File: src/rtl/int_ram_banked.sv
// Banked word RAM with a registered read port and a self-clearing sweep.
// A sweep zeroes one address of every bank per cycle; it runs after reset and on clr.
module int_ram_banked #(
    parameter int DATA_WIDTH = 5,
    parameter int A_WIDTH    = 8,
    parameter int BS_WIDTH   = 1
) (
    input  logic                  clk,
    input  logic                  rst_n,
    input  logic                  cs,
    input  logic                  we,
    input  logic [BS_WIDTH-1:0]   rs,
    input  logic [A_WIDTH-1:0]    address,
    input  logic [DATA_WIDTH-1:0] data_in,
    input  logic                  clr,
    output logic [DATA_WIDTH-1:0] data_out,
    output logic                  valid_out,
    output logic                  busy,
    output logic                  access_err
);

    localparam int RAM_DEPTH = 1 << A_WIDTH;
    localparam int NUM_BANKS = 1 << BS_WIDTH;

    typedef enum logic {
        IDLE,
        CLEAR
    } state_t;

    state_t               state, state_nxt;
    logic [A_WIDTH-1:0]   cnt, cnt_nxt;
    logic                 access;
    logic                 sweep_last;

    // Flat storage indexed by {bank, address}.
    logic [DATA_WIDTH-1:0] mem [NUM_BANKS*RAM_DEPTH];

    assign busy       = (state == CLEAR);
    assign access     = cs && !busy;
    assign sweep_last = (cnt == A_WIDTH'(RAM_DEPTH - 1));

    // NOTE: sequential state uses non-blocking assignments so every register
    // samples pre-edge values, independent of block ordering.
    always_ff @(posedge clk or negedge rst_n) begin
        if (!rst_n) begin
            state <= CLEAR;
            cnt   <= '0;
        end else begin
            state <= state_nxt;
            cnt   <= cnt_nxt;
        end
    end

    // NOTE: defaults first so every path assigns every output; no latches.
    always_comb begin
        state_nxt = state;
        cnt_nxt   = cnt;
        case (state)
            IDLE: begin
                if (clr) state_nxt = CLEAR;
            end
            CLEAR: begin
                cnt_nxt = cnt + 1'b1;
                if (sweep_last) state_nxt = IDLE;
            end
            default: state_nxt = CLEAR;
        endcase
    end

    // NOTE: the array has no reset; zeroing is done by the sweep so it can map to RAM.
    always_ff @(posedge clk) begin
        if (busy) begin
            for (int b = 0; b < NUM_BANKS; b++) begin
                mem[{BS_WIDTH'(b), cnt}] <= '0;
            end
        end else if (access && we) begin
            mem[{rs, address}] <= data_in;
        end
    end

    // data_out only loads on a read, so it holds across writes, idle and sweeps.
    always_ff @(posedge clk or negedge rst_n) begin
        if (!rst_n) begin
            data_out   <= '0;
            valid_out  <= 1'b0;
            access_err <= 1'b0;
        end else begin
            valid_out  <= access && !we;
            access_err <= cs && busy;
            if (access && !we) data_out <= mem[{rs, address}];
        end
    end

endmodule
File: config.mk
export PLATFORM = asap7
export DESIGN_NAME = int_ram_banked
export DESIGN_NICKNAME = d
export VERILOG_FILES = /design/src/rtl/int_ram_banked.sv
export SDC_FILE = /design/constraint.sdc
export NUM_CORES = 2
export LEC_CHECK = 0
export BUFFER_PORTS_ARGS = -buffer_cell BUFx2_ASAP7_75t_R
export CORE_MARGIN = 1
export CORE_UTILIZATION = 40
export CORNER = BC
export DETAILED_ROUTE_END_ITERATION = 16
export GPL_ROUTABILITY_DRIVEN = 0
export GPL_TIMING_DRIVEN = 1
export MAX_ROUTING_LAYER = M5
export PLACE_DENSITY = 0.55
export REMOVE_ABC_BUFFERS = 1
export SLEW_MARGIN = 20
export SYNTH_ARGS = -nofsm -noshare
export SYNTH_HDL_FRONTEND = slang
export SYNTH_SLANG_ARGS = --single-unit
File: constraint.sdc
# times in ps, capacitances in fF
create_clock -name clk -period 350 [get_ports clk]
set_clock_uncertainty 10 [all_clocks]
set_input_delay 35 -clock clk [delete_from_list [all_inputs] [get_ports clk]]
set_output_delay 35 -clock clk [all_outputs]
set_load 0.5 [all_outputs]
==> results.md <==
- The height of the die is between 60 and 70 µm.
- In this run the deepest clock path goes through 4 buffers.
- The H-tree level count is 4.
- The multi-input combinational cells in the finished layout cover a total of 940 µm².
- Clock tree synthesis inserted a total of 147 buffers.
- Fill cells in the final layout number about 21000.
- From left edge to right edge, the die measures 69.4 µm.
- Along the worst hold path, the cell count comes to 9.
- The critical path data required time is 433 ps.
- TritonCTS built the clock tree.
- For this run, the top clock speed supported by timing is 2860 MHz.
- Global routing finished with a remaining overflow of 0.
- After detailed routing, the average wire length per cell comes to around 3.8 µm.
- The number of setup violations in the final report is 3.
- The flow ran to the end, but the final reports show violations.
- In the post-route analysis, the smallest setup slack over all paths is -0.170 ps.
- The max-slew headroom at the worst pin is 33.3%.
- For this block, wires on M2 add up to 21.5 mm.
- The library cells used most frequently in the layout, excluding fill and tap cells, are 2560 x DFFHQNx1_ASAP7_75t_R, 2141 x OA211x2_ASAP7_75t_R, 2127 x NAND2x1_ASAP7_75t_R.
- In the final layout, the share of cells above drive strength 1 is between 30% and 40%.
- Before antenna repair, the detailed router went through 6 iterations.
- The post-synthesis cell area is 1820 µm².
- The detailed router finished its first iteration with 3955 violations.
- The DRC violations left is 0.
- The largest fanout on the critical path is 20.
- The wire length of the first global-routing pass is 79.6 mm.
- STA classifies the critical path startpoint as a register.
- The clock latency reported for the late side of the worst-skew pair is 103 ps.
- The sequential element share of the synthesized area is 41.4%.
- Walking the worst path, the cells encountered are AND3x1 -> BUFx6f -> AO32x1 -> AND2x2 -> BUFx6f -> AND3x2 -> NOR2x1 -> AO21x1.
- In this design, the stage delay of the slowest critical-path cell is between 60 and 70 ps.
- The via count of the first global-routing pass came to 116000.
- The total die area is 4820 µm².
- Registers take 753 µm².
- By instance count, the cell type seen most on the critical path is BUFx6f_ASAP7_75t_R.
- The kind of path behind the tightest hold check is in2reg.
- The placeable core region is 4530 µm².
- STA classifies the critical path endpoint as a register.
- The number of max-cap violations is 0.
- 0 antenna diodes ended up in the layout.
- The clock net in this run drives a total of 2576 sinks.
- The type of the worst setup path is reg2reg.
- OpenSTA, run right after detailed placement, puts the worst setup slack at -40.2 ps.
- The clock-pin slew on the worst setup and hold paths is 21 ps.
- The critical path runs through a total of 8 cells.
- In this run the count of I/O pins placed on the die edge is 27.
- The minimum hold slack is 26.6 ps.
- For this design the static power due to leakage is approximately 1400 nW.
- The sum of buffers and inverters on the critical path is 2.
- The power density over cell area is 16700 nW/µm².
- The number of routed nets with antenna violations is 0.
- The leading cell type in the layout, fill and taps excluded is DFFHQNx1_ASAP7_75t_R.
- Summing internal, switching and leakage power gives around 33 mW.
- STA puts the critical path data arrival time at 433 ps.
- The yosys synthesis warning count is 1.
- For this design, the slowest cell found on the critical path is DFFASRHQNx1_ASAP7_75t_R.
- The kind of cell adding the most delay to the critical path is simple AND/OR/NAND/NOR gates.
- The total global-route track usage is between 10% and 20%.
- The via count is 138000.
- The total number of nets in the final design is 14200.
- The initial core utilization is 40.2%.
- Averaged over all synthesized cells, the footprint is 0.129 µm².
- The routed design could run at a clock period as short as 350 ps.
- The async set-reset flop share out of synthesis is 0.621%.
- The final critical path takes up 100% of the cycle.
- The length of routed M4 wiring is 6.58 mm.
- The number of pins exceeding their max-slew limit in the final report is 0.
- After detailed routing, the total wire length is 57.6 mm.
- For the worst flop-to-flop path, the logic depth is 8.
- Entering global routing, the biggest net connects 70 pins.
- Synthesis inferred 2576 register bits.
- Setup repair after global routing left no endpoint under its margin.
- The area growth from synthesis to layout is 7.94%.
- The clock tree root driver cell is BUFx16f_ASAP7_75t_R.
- Summed over all nets, the half-perimeter wirelength after detailed placement is between 30 and 40 mm.
- The M3 layer wire length in the routed design is 28.0 mm.
- The floorplan has around 250 rows.
- Among all flip-flop cells after synthesis, the most frequent one is DFFHQNx1_ASAP7_75t_R.
- The final reports fail on setup timing.
- Across the VDD grid, the largest voltage drop is 0.00701 V.
- The number of endpoints with negative hold slack in the final report is 0.
- The number of distinct standard cells referenced by the synthesized netlist is 46.
- The count of port buffers added during placement is 26.
- After detailed routing, the number of vias per cell comes to 9.17.
- The instance count of the mapped netlist is 14100.
- At the pin with the least slew margin, the transition time is 213 ps.
## cells in the mapped netlist (3+ instances only)
| cell type | instances | share of area, % |
|---|---|---|
| BUFx6f_ASAP7_75t_R | 22 | 0.18 |
| AND3x1_ASAP7_75t_R | 331 | 1.6 |
| OR4x1_ASAP7_75t_R | 166 | 0.93 |
| AO221x1_ASAP7_75t_R | 39 | 0.31 |
| OAI21x1_ASAP7_75t_R | 108 | 0.69 |
| OA21x2_ASAP7_75t_R | 112 | 0.63 |
| AO21x1_ASAP7_75t_R | 1918 | 9.2 |
| OA33x2_ASAP7_75t_R | 75 | 0.60 |
| AND4x1_ASAP7_75t_R | 21 | 0.12 |
| AND2x2_ASAP7_75t_R | 309 | 1.5 |
| OR3x1_ASAP7_75t_R | 157 | 0.75 |
| XNOR2x2_ASAP7_75t_R | 5 | 0.044 |
| BUFx3_ASAP7_75t_R | 118 | 0.57 |
| BUFx2_ASAP7_75t_R | 1143 | 4.6 |
| AO222x2_ASAP7_75t_R | 3 | 0.029 |
| OA221x2_ASAP7_75t_R | 5 | 0.064 |
| NAND2x1_ASAP7_75t_R | 2127 | 10 |
| BUFx4f_ASAP7_75t_R | 17 | 0.11 |
| OR5x1_ASAP7_75t_R | 14 | 0.090 |
| OA22x2_ASAP7_75t_R | 6 | 0.048 |
| AO33x2_ASAP7_75t_R | 48 | 0.38 |
| NOR2x1_ASAP7_75t_R | 1215 | 5.8 |
| OR2x2_ASAP7_75t_R | 478 | 2.3 |
| DFFASRHQNx1_ASAP7_75t_R | 16 | 0.33 |
| AOI21x1_ASAP7_75t_R | 18 | 0.12 |
| OA211x2_ASAP7_75t_R | 2141 | 14 |
| INVx1_ASAP7_75t_R | 653 | 1.6 |
| DFFHQNx1_ASAP7_75t_R | 2560 | 41 |
| AO32x1_ASAP7_75t_R | 23 | 0.15 |
| OAI22x1_ASAP7_75t_R | 12 | 0.096 |
| AOI211x1_ASAP7_75t_R | 209 | 2.0 |
## per-stage QoR
step / instance area (µm²) / cells / TNS (ps) / util [%]
6_report: 1960 / 15000 / -0.265 / 43.3
5_1_grt: 1960 / 15000 / 0 / 43.3
4_1_cts: 1960 / 15000 / 0 / 43.3
3_5_place_dp: 1880 / 14700 / -1683 / 41.5
3_3_place_gp: 1880 / 14700 / -1441 / 41.5
2_1_floorplan: 1720 / 12800 / -2086630 / -
## worst min-delay path: stages
cell and delay (ps):
BUFx2_ASAP7_75t_R 12, BUFx2_ASAP7_75t_R 14, BUFx2_ASAP7_75t_R 14, BUFx2_ASAP7_75t_R 13, BUFx2_ASAP7_75t_R 12, BUFx2_ASAP7_75t_R 12
BUFx2_ASAP7_75t_R 12, OA21x2_ASAP7_75t_R 16, BUFx2_ASAP7_75t_R 12
## flip-flops by register name (all words and copies together), names as in the netlist
register / cells
valid_out: 1
data_out: 5
busy: 1
access_err: 1
cnt: 8
mem: 2560
## power breakdown
| part | internal (mW) | switching [mW] | leakage (nW) | total, mW |
|---|---|---|---|---|
| clock network | 6.66 | 4.31 | 82.3 | 11.0 |
| logic | 3.42 | 3.72 | 940 | 7.14 |
| registers | 13.7 | 1.04 | 382 | 14.7 |
| total | 23.7 | 9.07 | 1400 | 32.8 |
## kinds of logic (layout without fill, tap and decap cells)
| kind of cell | count (synthesis) | count (layout) | synth area share (%) |
|---|---|---|---|
| xor gates and xnor gates | 6 | 6 | 0.0529 |
| DFF | 2576 | 2576 | 41.4 |
| and+or+nand+nor | 4823 | 4823 | 23.4 |
| other | 1 | 16 | 0.00240 |
| buffers and inverters | 1958 | 2104 | 7.04 |
| AOI/OAI and AO/OA | 4725 | 4725 | 28.2 |
## worst paths after layout
kind | from | endpoint | slack (ps)
min in group asynchronous | rst_n | access_err | 28
max in group asynchronous | rst_n | busy | 253
worst max register to register | busy | mem[199][3] | -0.2
worst min register to register | mem[175][2] | mem[175][2] | 35
worst max-delay path | busy | mem[199][3] | -0.2
worst min-delay path | clr | busy | 27
## repair_timing
action | in CTS | in global routing
hold buffers | 46 | 0
setup buffers | 0 | 0
resized for setup | 0 | 4
hold endpoints to repair | 171 | 0
setup endpoints to repair | 0 | 20
## routing by layer
layer	vias to the layer above	global-route usage, %	part of all wire (%)
M7	-	-	0
M3	9290	28.3	49
M4	833	3.96	11
M6	0	-	0
M2	78400	32.0	37
M1	49000	-	-
M5	0	2.31	2.6
## cell type report
class	count	share of cell area, %
Multi-Input combinational cell	9554	47.9
Sequential cell	2576	38.3
Timing Repair Buffer	1190	7.02
Clock buffer	224	3.96
Inverter	656	1.47
Tap cell	749	1.11
Clock inverter	34	0.210
Tie cell	16	0.0356
(Power assumes the default switching activity.)
